File: config.mk
export PLATFORM = ihp-sg13g2
export DESIGN_NAME = vga_timing_gen_flat
export DESIGN_NICKNAME = d
export VERILOG_FILES = /design/src/rtl/vga_timing_gen_if.sv /design/src/rtl/vga_timing_gen.sv /design/src/flat_wrapper.sv
export SDC_FILE = /design/constraint.sdc
export NUM_CORES = 1
export LEC_CHECK = 0
export BUFFER_PORTS_ARGS = -buffer_cell sg13g2_buf_2
export CELL_PAD_IN_SITES_DETAIL_PLACEMENT = 1
export CELL_PAD_IN_SITES_GLOBAL_PLACEMENT = 1
export CORE_MARGIN = 20
export CORE_UTILIZATION = 30
export CTS_BUF_LIST = sg13g2_buf_16
export CTS_CLUSTER_SIZE = 5
export DETAILED_ROUTE_END_ITERATION = 7
export PLACE_DENSITY = 0.58
export SLEW_MARGIN = 10
export SYNTH_ARGS = -nofsm -noshare
export SYNTH_HDL_FRONTEND = slang
export SYNTH_SLANG_ARGS = --single-unit
export TNS_END_PERCENT = 50
File: constraint.sdc
create_clock -name clk -period 1.2 [get_ports clk]
set_input_delay 0.06 -clock clk [delete_from_list [all_inputs] [get_ports clk]]
set_output_delay 0.06 -clock clk [all_outputs]
set_load 0.01 [all_outputs]
File: src/rtl/vga_timing_gen_if.sv
// Raster timing bus: pixel-tick enable in, counters, syncs, data enable and markers out.
interface vga_timing_gen_if #(
    parameter int unsigned CW = 10
);
    logic          en;
    logic [CW-1:0] xpos;
    logic [CW-1:0] ypos;
    logic          hsync;
    logic          vsync;
    logic          de;
    logic          line_start;
    logic          frame_start;

    modport master (
        input  en,
        output xpos, ypos, hsync, vsync, de, line_start, frame_start
    );

    modport slave (
        output en,
        input  xpos, ypos, hsync, vsync, de, line_start, frame_start
    );
endinterface

File: src/rtl/vga_timing_gen.sv
// Parametrised raster timing generator: x/y counters, registered sync/de/marker decode
// followed by an en-qualified delay line to align with downstream pixel pipelines.
module vga_timing_gen #(
    parameter int unsigned H_ACTIVE = 640,
    parameter int unsigned H_FP     = 16,
    parameter int unsigned H_SYNC   = 96,
    parameter int unsigned H_BP     = 48,
    parameter int unsigned V_ACTIVE = 480,
    parameter int unsigned V_FP     = 10,
    parameter int unsigned V_SYNC   = 2,
    parameter int unsigned V_BP     = 33,
    parameter bit          H_POL    = 1'b0,
    parameter bit          V_POL    = 1'b0,
    parameter int unsigned CW       = 10,
    parameter int unsigned DELAY    = 0
) (
    input  logic             clk,
    input  logic             rst,
    vga_timing_gen_if.master bus
);
    localparam int unsigned H_TOTAL  = H_ACTIVE + H_FP + H_SYNC + H_BP;
    localparam int unsigned V_TOTAL  = V_ACTIVE + V_FP + V_SYNC + V_BP;
    localparam int unsigned HS_START = H_ACTIVE + H_FP;
    localparam int unsigned HS_END   = HS_START + H_SYNC;
    localparam int unsigned VS_START = V_ACTIVE + V_FP;
    localparam int unsigned VS_END   = VS_START + V_SYNC;

    if ((((H_TOTAL - 1) >> CW) != 0) || (((V_TOTAL - 1) >> CW) != 0) || (DELAY > 15)) begin : g_bad_params
        $error("vga_timing_gen: mode totals do not fit in CW bits, or DELAY > 15");
    end

    typedef struct packed {
        logic hsync;
        logic vsync;
        logic de;
        logic line_start;
        logic frame_start;
    } dec_t;

    localparam dec_t DEC_IDLE = '{
        hsync:       ~H_POL,
        vsync:       ~V_POL,
        de:          1'b0,
        line_start:  1'b0,
        frame_start: 1'b0
    };

    logic [CW-1:0] xpos_q;
    logic [CW-1:0] ypos_q;
    dec_t          dec_c;
    dec_t          pipe_q [DELAY+1];

    // Pixel/line counters; both wrap together at the last pixel of the last line.
    always_ff @(posedge clk or posedge rst) begin
        if (rst) begin
            xpos_q <= '0;
            ypos_q <= '0;
        end else if (bus.en) begin
            if (xpos_q == CW'(H_TOTAL - 1)) begin
                xpos_q <= '0;
                if (ypos_q == CW'(V_TOTAL - 1)) begin
                    ypos_q <= '0;
                end else begin
                    ypos_q <= ypos_q + CW'(1);
                end
            end else begin
                xpos_q <= xpos_q + CW'(1);
            end
        end
    end

    // Decode of the current position, compared in 32 bits so region ends may equal 2**CW.
    always_comb begin
        logic [31:0] x;
        logic [31:0] y;
        x = 32'(xpos_q);
        y = 32'(ypos_q);
        dec_c             = DEC_IDLE;
        dec_c.de          = (x < H_ACTIVE) && (y < V_ACTIVE);
        dec_c.hsync       = ((x >= HS_START) && (x < HS_END)) ? H_POL : ~H_POL;
        dec_c.vsync       = ((y >= VS_START) && (y < VS_END)) ? V_POL : ~V_POL;
        dec_c.line_start  = (x == 32'd0);
        dec_c.frame_start = (x == 32'd0) && (y == 32'd0);
    end

    // Stage 0 registers the decode; stages 1..DELAY realign it. Reset flushes every stage.
    always_ff @(posedge clk or posedge rst) begin
        if (rst) begin
            for (int i = 0; i <= int'(DELAY); i++) begin
                pipe_q[i] <= DEC_IDLE;
            end
        end else if (bus.en) begin
            pipe_q[0] <= dec_c;
            for (int i = 1; i <= int'(DELAY); i++) begin
                pipe_q[i] <= pipe_q[i-1];
            end
        end
    end

    assign bus.xpos        = xpos_q;
    assign bus.ypos        = ypos_q;
    assign bus.hsync       = pipe_q[DELAY].hsync;
    assign bus.vsync       = pipe_q[DELAY].vsync;
    assign bus.de          = pipe_q[DELAY].de;
    assign bus.line_start  = pipe_q[DELAY].line_start;
    assign bus.frame_start = pipe_q[DELAY].frame_start;
endmodule

File: src/flat_wrapper.sv
// flat-port wrapper written by rule: the top's interface ports become plain ports
module vga_timing_gen_flat 
#(
    parameter int unsigned H_ACTIVE = 640,
    parameter int unsigned H_FP     = 16,
    parameter int unsigned H_SYNC   = 96,
    parameter int unsigned H_BP     = 48,
    parameter int unsigned V_ACTIVE = 480,
    parameter int unsigned V_FP     = 10,
    parameter int unsigned V_SYNC   = 2,
    parameter int unsigned V_BP     = 33,
    parameter bit          H_POL    = 1'b0,
    parameter bit          V_POL    = 1'b0,
    parameter int unsigned CW       = 10,
    parameter int unsigned DELAY    = 0
)
  (clk, rst, bus_en, bus_xpos, bus_ypos, bus_hsync, bus_vsync, bus_de, bus_line_start, bus_frame_start);
  vga_timing_gen_if #(.CW(CW)) bus_i ();
  input  logic clk;
  input  logic rst;
  input wire logic [$bits(bus_i.en)-1:0] bus_en;
  output wire logic [$bits(bus_i.xpos)-1:0] bus_xpos;
  output wire logic [$bits(bus_i.ypos)-1:0] bus_ypos;
  output wire logic [$bits(bus_i.hsync)-1:0] bus_hsync;
  output wire logic [$bits(bus_i.vsync)-1:0] bus_vsync;
  output wire logic [$bits(bus_i.de)-1:0] bus_de;
  output wire logic [$bits(bus_i.line_start)-1:0] bus_line_start;
  output wire logic [$bits(bus_i.frame_start)-1:0] bus_frame_start;
  assign bus_i.en = bus_en;
  assign bus_xpos = bus_i.xpos;
  assign bus_ypos = bus_i.ypos;
  assign bus_hsync = bus_i.hsync;
  assign bus_vsync = bus_i.vsync;
  assign bus_de = bus_i.de;
  assign bus_line_start = bus_i.line_start;
  assign bus_frame_start = bus_i.frame_start;
  vga_timing_gen #(.H_ACTIVE(H_ACTIVE), .H_FP(H_FP), .H_SYNC(H_SYNC), .H_BP(H_BP), .V_ACTIVE(V_ACTIVE), .V_FP(V_FP), .V_SYNC(V_SYNC), .V_BP(V_BP), .H_POL(H_POL), .V_POL(V_POL), .CW(CW), .DELAY(DELAY)) u_core (.clk(clk), .rst(rst), .bus(bus_i));
endmodule
==> results.yml, run 1 <==
timing:
  clock_skew_ns: 0.00163
  hold_viol: 0
  period_minus_slack_ns: 1.08
  finalSetupViolCount: 0
  drv_slew: 0
  worst_slack_ns: 0.120
  tns_ns: 0
  finalCritPeriodShare_pct: 90.0
  fmax_mhz: 926
  worst_pin_slew_ns: 0.232
  relSlewSlack_pct: 90.7
  grt_setup_unrepaired: "false"
  fanout_violations: 0
floorplan:
  initial_utilization_pct: 32.2
  io_pins: 28
  die_y_um: 129
  die_w_um: 129
  dieArea_mm2: 0.0166
  core_mm2: 0.00734
  n_tap_cell: 0
  rows: 22
worst_setup_path:
  crit_type: "flop to flop"
  arrival_ns: 1.09
  crit_fanout: 6
  end_kind: "flop"
  required_ns: 1.21
  start_kind: "flop"
final_layout:
  n_fill_cell: 517
  drive_above_1_share_pct: 20.8
  finalNetCount: 185
  diodes: 0
  area_delta_synth_final_pct: 23.1
  layout_common_cells: "27 x buf_2, 25 x dfrbpq_1, 16 x buf_1"
  layout_commonest_cell: "buf_2"
clock_tree:
  clockBufferDepth: 2
  cts_root_buffer: "buf_16"
  clkLatencyLatePin_ns: 0.14
  cts_tree: "done"
  cts_hold_buffers: 0
  cts_repair_resize_count: 0
  h-tree-depth: 2
  post-cts-setup-buffers: 0
  path_clk_slew_ns: 0.02
  numClockSinks: 25
  numCtsBuffers: 5
global_routing:
  metal2_usage_pct: 11.2
  grt_max_degree: 9
  busiest_layer: "Metal2"
  grt_pass1_vias: 1214
  overflow: 0
  grt_antenna_before_repair: 0
  gr-usage-metal3_pct: 7.10
  grtUsagemetal4_pct: 0
  grt_usage_pct: 4.46
  grt_pass1_wl_um: 8040
logic_synthesis:
  ys_seq_area_share_pct: 51.7
  syn_nets: 141
  syn_area_per_cell_um2: 17.2
  syn_area_mm2: 0.00237
  synth_warnings: 1
  synthCells: 138
  yosysUniqueCellTypes: 28
  yosys_register_bits: 25
  synth-main-ff-cell: "dfrbpq_1"
placement:
  post-dp-hpwl_um: 4020
  dp_slack_ns: 0.119
  gp_congestion: 0.480
  numPortBuffers: 27
pwr:
  pwr-share-clk_pct: 33.0
  leakagePower_nw: 276
  power.share.sequential_pct: 53.4
  p_sw_share_pct: 20.7
  power_switching_w: 0.000543
  p_int_w: 0.00208
  power.density_mw_per_mm2: 900
  ir_drop_mv: 5.60
  power_frac_comb_pct: 13.6
route:
  viasPerCell: 6.13
  drtIter0Drc: 41
  wl_per_cell_um: 27.6
  wl_um: 5050
  ant_nets: 0
  first_pass_iters: 4
  drc_errors: 0
  vias: 1121
run:
  maxCapViolations: 0
hold_path:
  hold_class: "input pin to flop"
outcome:
  outcome: "finished, final reports clean"
## final cells by class
class	count	area [µm²]	share of cell area, %
repair buffers	43	361	12.4
flip-flops and latches	25	1220	42.0
multi-input cells	99	1040	35.8
inverters	8	43.5	1.49
clock inverters	3	16.3	0.560
clock buffers	5	227	7.78
## power groups by stage
stage	sequential, W	clock, W	combinational, W
after CTS	0.00140	0.000883	0.000371
after global routing	0.00142	0.000912	0.000407
after detailed placement	0.00141	0	0.000365
after global placement	0.00140	0	0.000363
after floorplan	0.00142	0	0.000192
final	0.00140	0.000866	0.000358
## kinds of logic (layout without fill, tap and decap cells)
kind of cell              Yosys count  after routing  share of synthesized area (%)
buffers and inverters              14             59                           4.21
AOI/OAI and AO/OA                  20             20                           8.12
xor gates and xnor gates           14             14                           8.58
and+or+nand+nor                    65             65                           27.4
DFF                                25             25                           51.7
## path summary, 6_finish.rpt
check	start	end	cells past startpoint	slack (ns)
hold reg to reg	u_core.bus.line_start	u_core.bus.line_start	2	0.29
max in group asynchronous	rst	u_core.bus.ypos[4]	3	0.60
setup reg to reg	u_core.bus.ypos[0]	u_core.bus.ypos[9]	4	0.12
min in group asynchronous	rst	u_core.bus.ypos[7]	2	0.31
hold / removal	bus_en	u_core.bus.xpos[0]	2	0.11
setup / recovery	u_core.bus.ypos[0]	u_core.bus.ypos[9]	4	0.12
## state kept, by name, summed over array words and instances (netlist names)
signal                  count
u_core.bus.de               1
u_core.bus.frame_start      1
u_core.bus.line_start       1
u_core.bus.hsync            1
u_core.bus.ypos            10
u_core.bus.vsync            1
u_core.bus.xpos            10
## cell usage after synthesis (2+ instances only)
| library cell | instances | area, µm² |
|---|---|---|
| xnor2_1 | 11 | 160 |
| nand2_1 | 8 | 58.1 |
| nor2_2 | 2 | 21.8 |
| buf_2 | 3 | 27.2 |
| and2_1 | 5 | 45.4 |
| nand2b_1 | 2 | 18.1 |
| nand4_1 | 10 | 109 |
| a21oi_1 | 6 | 54.4 |
| buf_1 | 2 | 14.5 |
| nand3_1 | 13 | 118 |
| nor2_1 | 2 | 14.5 |
| inv_1 | 8 | 43.5 |
| xor2_1 | 3 | 43.5 |
| dfrbpq_1 | 25 | 1220 |
| and3_1 | 4 | 50.8 |
| o21ai_1 | 12 | 109 |
| nor3_1 | 8 | 72.6 |
| nor4_1 | 4 | 43.5 |
## routing by layer
| layer | vias to the layer above | wire length [µm] |
|---|---|---|
| Metal1 | 604 | - |
| Metal5 | - | 0 |
| Metal2 | 515 | 2800 |
| Metal4 | 0 | 9 |
| Metal3 | 2 | 2250 |
## critical path, stage by stage, from the launching register on
cell      delay (ns)
dfrbpq_1        0.22
nor4_1          0.22
nand4_1         0.26
nor3_2          0.17
nor4_1          0.09
## per-stage QoR
| stage | util (%) | instances | cell area (µm²) | total power [W] | hold WS [ns] |
|---|---|---|---|---|---|
| after floorplan | - | 138 | 2370 | 0.00161 | 0.174 |
| after global placement | 36.4 | 175 | 2670 | 0.00177 | 0.249 |
| after detailed placement | 36.4 | 175 | 2670 | 0.00178 | 0.245 |
| after CTS | 39.7 | 183 | 2920 | 0.00265 | 0.102 |
| after global routing | 39.7 | 183 | 2920 | 0.00273 | 0.111 |
| final | 39.7 | 183 | 2920 | 0.00262 | 0.107 |
(Power assumes the default switching activity.)
==> run 2, diff against run 1 <==
--- a/config.mk
+++ b/config.mk
@@ -6,14 +6,12 @@
 export NUM_CORES = 1
 export LEC_CHECK = 0
 export BUFFER_PORTS_ARGS = -buffer_cell sg13g2_buf_2
-export CELL_PAD_IN_SITES_DETAIL_PLACEMENT = 1
-export CELL_PAD_IN_SITES_GLOBAL_PLACEMENT = 1
 export CORE_MARGIN = 20
 export CORE_UTILIZATION = 30
 export CTS_BUF_LIST = sg13g2_buf_16
 export CTS_CLUSTER_SIZE = 5
 export DETAILED_ROUTE_END_ITERATION = 7
-export PLACE_DENSITY = 0.58
+export PLACE_DENSITY = 0.48
 export SLEW_MARGIN = 10
 export SYNTH_ARGS = -nofsm -noshare
 export SYNTH_HDL_FRONTEND = slang
==> results.yml, run 2 (synthesized netlist as in run 1, its figures left out) <==
route:
  vias: 1108
  dr_wl_metal3_um: 2090
  dr_wl_metal4_um: 42
  first_pass_iters: 4
  drtIter0Drc: 62
  viasPerCell: 6.09
  wl_um: 4610
  drc_errors: 0
  wl_per_cell_um: 25.3
  wl_metal2_um: 2480
  ant_nets: 0
final_layout:
  layout_common_cells: "28 x buf_2, 25 x dfrbpq_1, 14 x buf_1"
  diodes: 0
  fin_area_mm2: 0.00291
  area_delta_synth_final_pct: 22.9
  stdcell_count: 182
  drive_above_1_share_pct: 21.4
  finalNetCount: 184
  layout_commonest_cell: "buf_2"
timing:
  period_minus_slack_ns: 1.08
  clock_skew_ns: 0.000726
  fmax_mhz: 925
  drv_slew: 0
  worst_pin_slew_ns: 0.278
  finalCritPeriodShare_pct: 90.1
  grt_setup_unrepaired: "false"
  tns_ns: 0
  relSlewSlack_pct: 88.9
  hold_slack_ns: 0.124
  finalSetupViolCount: 0
  fanout_violations: 0
  hold_viol: 0
floorplan:
  n_tap_cell: 0
  core_mm2: 0.00734
  die_w_um: 129
  io_pins: 28
  die_y_um: 129
  initial_utilization_pct: 32.2
  rows: 22
  dieArea_mm2: 0.0166
worst_setup_path:
  crit_path_max_incr_delay_ns: 0.25
  crit_fanout: 7
  cp_num_buf_inv: 0
  end_kind: "flop"
  cp_top_family: "simple AND/OR/NAND/NOR gates"
  path_cells: "and4_2 -> nand3_1 -> nor3_1 -> xor2_1"
  reg2reg_depth: 4
  crit_type: "flop to flop"
  start_kind: "flop"
  cp_slowest_cell: "dfrbpq_1"
  arrival_ns: 1.09
  required_ns: 1.21
  r2r_slack_ns: 0.12
  reg2reg_from: "u_core.bus.xpos[0]"
  rr_endpoint: "u_core.bus.ypos[8]"
pwr:
  leakagePower_nw: 289
  pwr-share-clk_pct: 33.0
  power_switching_w: 0.000532
  power.share.sequential_pct: 53.7
  p_sw_share_pct: 20.4
  power_frac_comb_pct: 13.2
  p_int_w: 0.00208
  power.density_mw_per_mm2: 897
  ir_drop_mv: 7.57
clock_tree:
  cts_hold_buffers: 0
  numClockSinks: 25
  clkLatencyLatePin_ns: 0.13
  cts_root_buffer: "buf_16"
  cts_repair_resize_count: 0
  cts_tree: "done"
  h-tree-depth: 2
  clockBufferDepth: 2
  post-cts-setup-buffers: 0
  numCtsBuffers: 5
  path_clk_slew_ns: 0.02
global_routing:
  grt_pass1_vias: 1183
  grt_antenna_before_repair: 0
  grt_max_degree: 9
  overflow: 0
  metal2_usage_pct: 9.86
  busiest_layer: "Metal2"
  grt_usage_pct: 4.11
  grtUsagemetal4_pct: 0
  grt_pass1_wl_um: 7510
  gr-usage-metal3_pct: 6.92
placement:
  numPortBuffers: 27
  gp_congestion: 0.471
  placedCellCount: 174
  post-dp-hpwl_um: 3670
  placed_area_mm2: 0.00267
hold_path:
  hold_depth: 2
  min_to: "u_core.bus.xpos[0]"
  hold_class: "input pin to flop"
  min-delay-start: "bus_en"
outcome:
  outcome: "finished, final reports clean"
run:
  maxCapViolations: 0
[run 2: changes by cell type in the layout (fill, tap and decap cells not counted), sizes merged]
cell,delta
buf,-1
[run 2: power by group through the flow]
stage | combinational [W] | clock, W | sequential, W
after floorplan | 0.000192 | 0 | 0.00142
after global placement | 0.000360 | 0 | 0.00141
after detailed placement | 0.000357 | 0 | 0.00141
after CTS | 0.000359 | 0.000882 | 0.00140
after global routing | 0.000390 | 0.000910 | 0.00143
final | 0.000346 | 0.000862 | 0.00140
[run 2: cell type report]
class                           instances  area [µm²]
Timing Repair Buffer                   42         356
Sequential cell                        25        1220
Inverter                                8        43.5
Clock buffer                            5         227
Multi-Input combinational cell         99        1040
Fill cell                             478        4430
Clock inverter                          3        16.3
[run 2: worst max-delay path by stage]
stage	endpoint	cells past startpoint	from
after global routing	u_core.bus.xpos[7]	4	u_core.bus.xpos[0]
after detailed placement	u_core.bus.ypos[1]	4	u_core.bus.xpos[0]
after CTS	u_core.bus.ypos[1]	4	u_core.bus.xpos[0]
final	u_core.bus.ypos[8]	4	u_core.bus.xpos[0]
after global placement	u_core.bus.ypos[9]	4	u_core.bus.ypos[0]
after floorplan	u_core.bus.ypos[6]	4	u_core.bus.xpos[0]
[run 2: worst reg2reg max path: cells and delay by family (launching register included)]
| family | cells | stage delay, ns |
|---|---|---|
| DFF | 1 | 0.25 |
| xor gates and xnor gates | 1 | 0.12 |
| and+or+nand+nor | 3 | 0.59 |
[run 2: layer usage]
layer / vias up / part of all wire (%)
Metal1: 598 / -
Metal2: 502 / 54
Metal3: 8 / 45
Metal4: 0 / 0.91
Metal5: - / 0
[run 2: per-stage QoR]
stage               utilization, %  total power, W  worst slack, ns
floorplan                        -         0.00161            0.216
global placement              36.3         0.00177           0.0939
global route                  39.6         0.00273         0.000355
CTS                           39.6         0.00264            0.113
finish                        39.6         0.00261            0.119
detailed placement            36.3         0.00177            0.121
==> run 3, diff against run 2 <==
--- a/config.mk
+++ b/config.mk
@@ -12,6 +12,8 @@
 export CTS_CLUSTER_SIZE = 5
 export DETAILED_ROUTE_END_ITERATION = 7
 export PLACE_DENSITY = 0.48
+export REMOVE_ABC_BUFFERS = 1
+export SETUP_SLACK_MARGIN = 0.02
 export SLEW_MARGIN = 10
 export SYNTH_ARGS = -nofsm -noshare
 export SYNTH_HDL_FRONTEND = slang
==> results.yml, run 3 (synthesized netlist as in run 1, its figures left out) <==
outcome:
  outcome: "finished, final reports clean"
hold_path:
  hold_depth: 2
  min-delay-start: "bus_en"
  hold_class: "input pin to flop"
route:
  drc_errors: 0
  wl_per_cell_um: 26.1
  viasPerCell: 6.19
  wl_um: 4830
  vias: 1145
  drtIter0Drc: 29
  first_pass_iters: 4
  ant_nets: 0
global_routing:
  grt_antenna_before_repair: 0
  grt_usage_pct: 4.19
  overflow: 0
  grt_pass1_vias: 1173
  grt_max_degree: 9
  grt_pass1_wl_um: 7520
clock_tree:
  path_clk_slew_ns: 0.02
  clockBufferDepth: 2
  cts_root_buffer: "buf_16"
  cts_tree: "done"
  post-cts-setup-buffers: 0
  h-tree-depth: 2
  cts_hold_buffers: 0
  cts_repair_resize_count: 0
  numClockSinks: 25
  clkLatencyLatePin_ns: 0.13
  numCtsBuffers: 5
timing:
  fmax_mhz: 899
  fanout_violations: 0
  finalSetupViolCount: 0
  clock_skew_ns: 0.00164
  period_minus_slack_ns: 1.11
  tns_ns: 0
  finalCritPeriodShare_pct: 92.7
  drv_slew: 0
  hold_viol: 0
  worst_pin_slew_ns: 0.242
  grt_setup_unrepaired: "false"
  worst_slack_ns: 0.0879
  relSlewSlack_pct: 90.4
final_layout:
  diodes: 0
  ff_latch_area_mm2: 0.00122
  multi_input_area_mm2: 0.00104
  drive_above_1_share_pct: 21.1
  utilization_pct: 39.9
  finalNetCount: 187
  layout_common_cells: "28 x buf_2, 25 x dfrbpq_1, 17 x buf_1"
  n_fill_cell: 471
  layout_commonest_cell: "buf_2"
  area_delta_synth_final_pct: 23.8
floorplan:
  io_pins: 28
  core_mm2: 0.00734
  die_y_um: 129
  dieArea_mm2: 0.0166
  rows: 22
  initial_utilization_pct: 32.2
  die_w_um: 129
  n_tap_cell: 0
worst_setup_path:
  startpoint: "u_core.bus.xpos[0]"
  end_kind: "flop"
  cp_slowest_cell: "and4_2"
  crit_type: "flop to flop"
  start_kind: "flop"
  reg2reg_depth: 4
  required_ns: 1.21
  reg2reg_from: "u_core.bus.xpos[0]"
  crit_fanout: 7
  crit_path_max_incr_delay_ns: 0.25
  arrival_ns: 1.12
  path_cells: "and4_2 -> nand2_1 -> or4_1 -> a21oi_2"
placement:
  gp_congestion: 0.486
  post-dp-hpwl_um: 3810
  dp_slack_ns: 0.138
  numPortBuffers: 27
pwr:
  leakagePower_nw: 289
  power_w: 0.00263
  power.density_mw_per_mm2: 898
  ir_drop_mv: 4.72
run:
  maxCapViolations: 0
==> run 3: area by class of cell <==
type | instances | area share [%]
Sequential cell | 25 | 41.8
Clock buffer | 5 | 7.74
Clock inverter | 3 | 0.557
Multi-Input combinational cell | 99 | 35.6
Timing Repair Buffer | 45 | 12.9
Inverter | 8 | 1.49
==> run 3: critical path, delay by kind of cell (launching register included) <==
kind / cells / cell delay [ns]
AND/OR/NAND/NOR: 3 / 0.67
flip-flops: 1 / 0.24
AO/OA/AOI/OAI: 1 / 0.08
==> run 3: path summary, 6_finish.rpt <==
| kind | to | slack, ns |
|---|---|---|
| setup / recovery | u_core.bus.ypos[3] | 0.09 |
| hold / removal | u_core.bus.xpos[0] | 0.13 |
| setup reg to reg | u_core.bus.ypos[3] | 0.09 |
| hold reg to reg | u_core.bus.hsync | 0.28 |
| max in group asynchronous | u_core.bus.frame_start | 0.59 |
| min in group asynchronous | u_core.bus.de | 0.33 |
==> run 3: report_power, final <==
group / internal, W / switching [W] / total [W]
logic: 0.000164 / 0.000198 / 0.000362
registers: 0.00130 / 0.0000980 / 0.00140
clock network: 0.000614 / 0.000255 / 0.000869
total: 0.00208 / 0.000551 / 0.00263
==> run 3: routing by layer <==
| metal | vias to the layer above | share of wire (%) | GRT usage, % | routed length, µm |
|---|---|---|---|---|
| Metal1 | 606 | - | - | - |
| Metal2 | 529 | 54 | 10.3 | 2600 |
| Metal3 | 10 | 46 | 6.86 | 2220 |
| Metal4 | 0 | 0.35 | 0 | 17 |
| Metal5 | - | 0 | 0 | 0 |
==> run 3: per-stage QoR <==
step,cell area (µm²),instances,hold slack [ns]
after floorplan,2310,132,0.139
after global placement,2690,177,0.269
after CTS,2930,185,0.116
after detailed placement,2690,177,0.262
after global routing,2930,185,0.136
final,2930,185,0.127
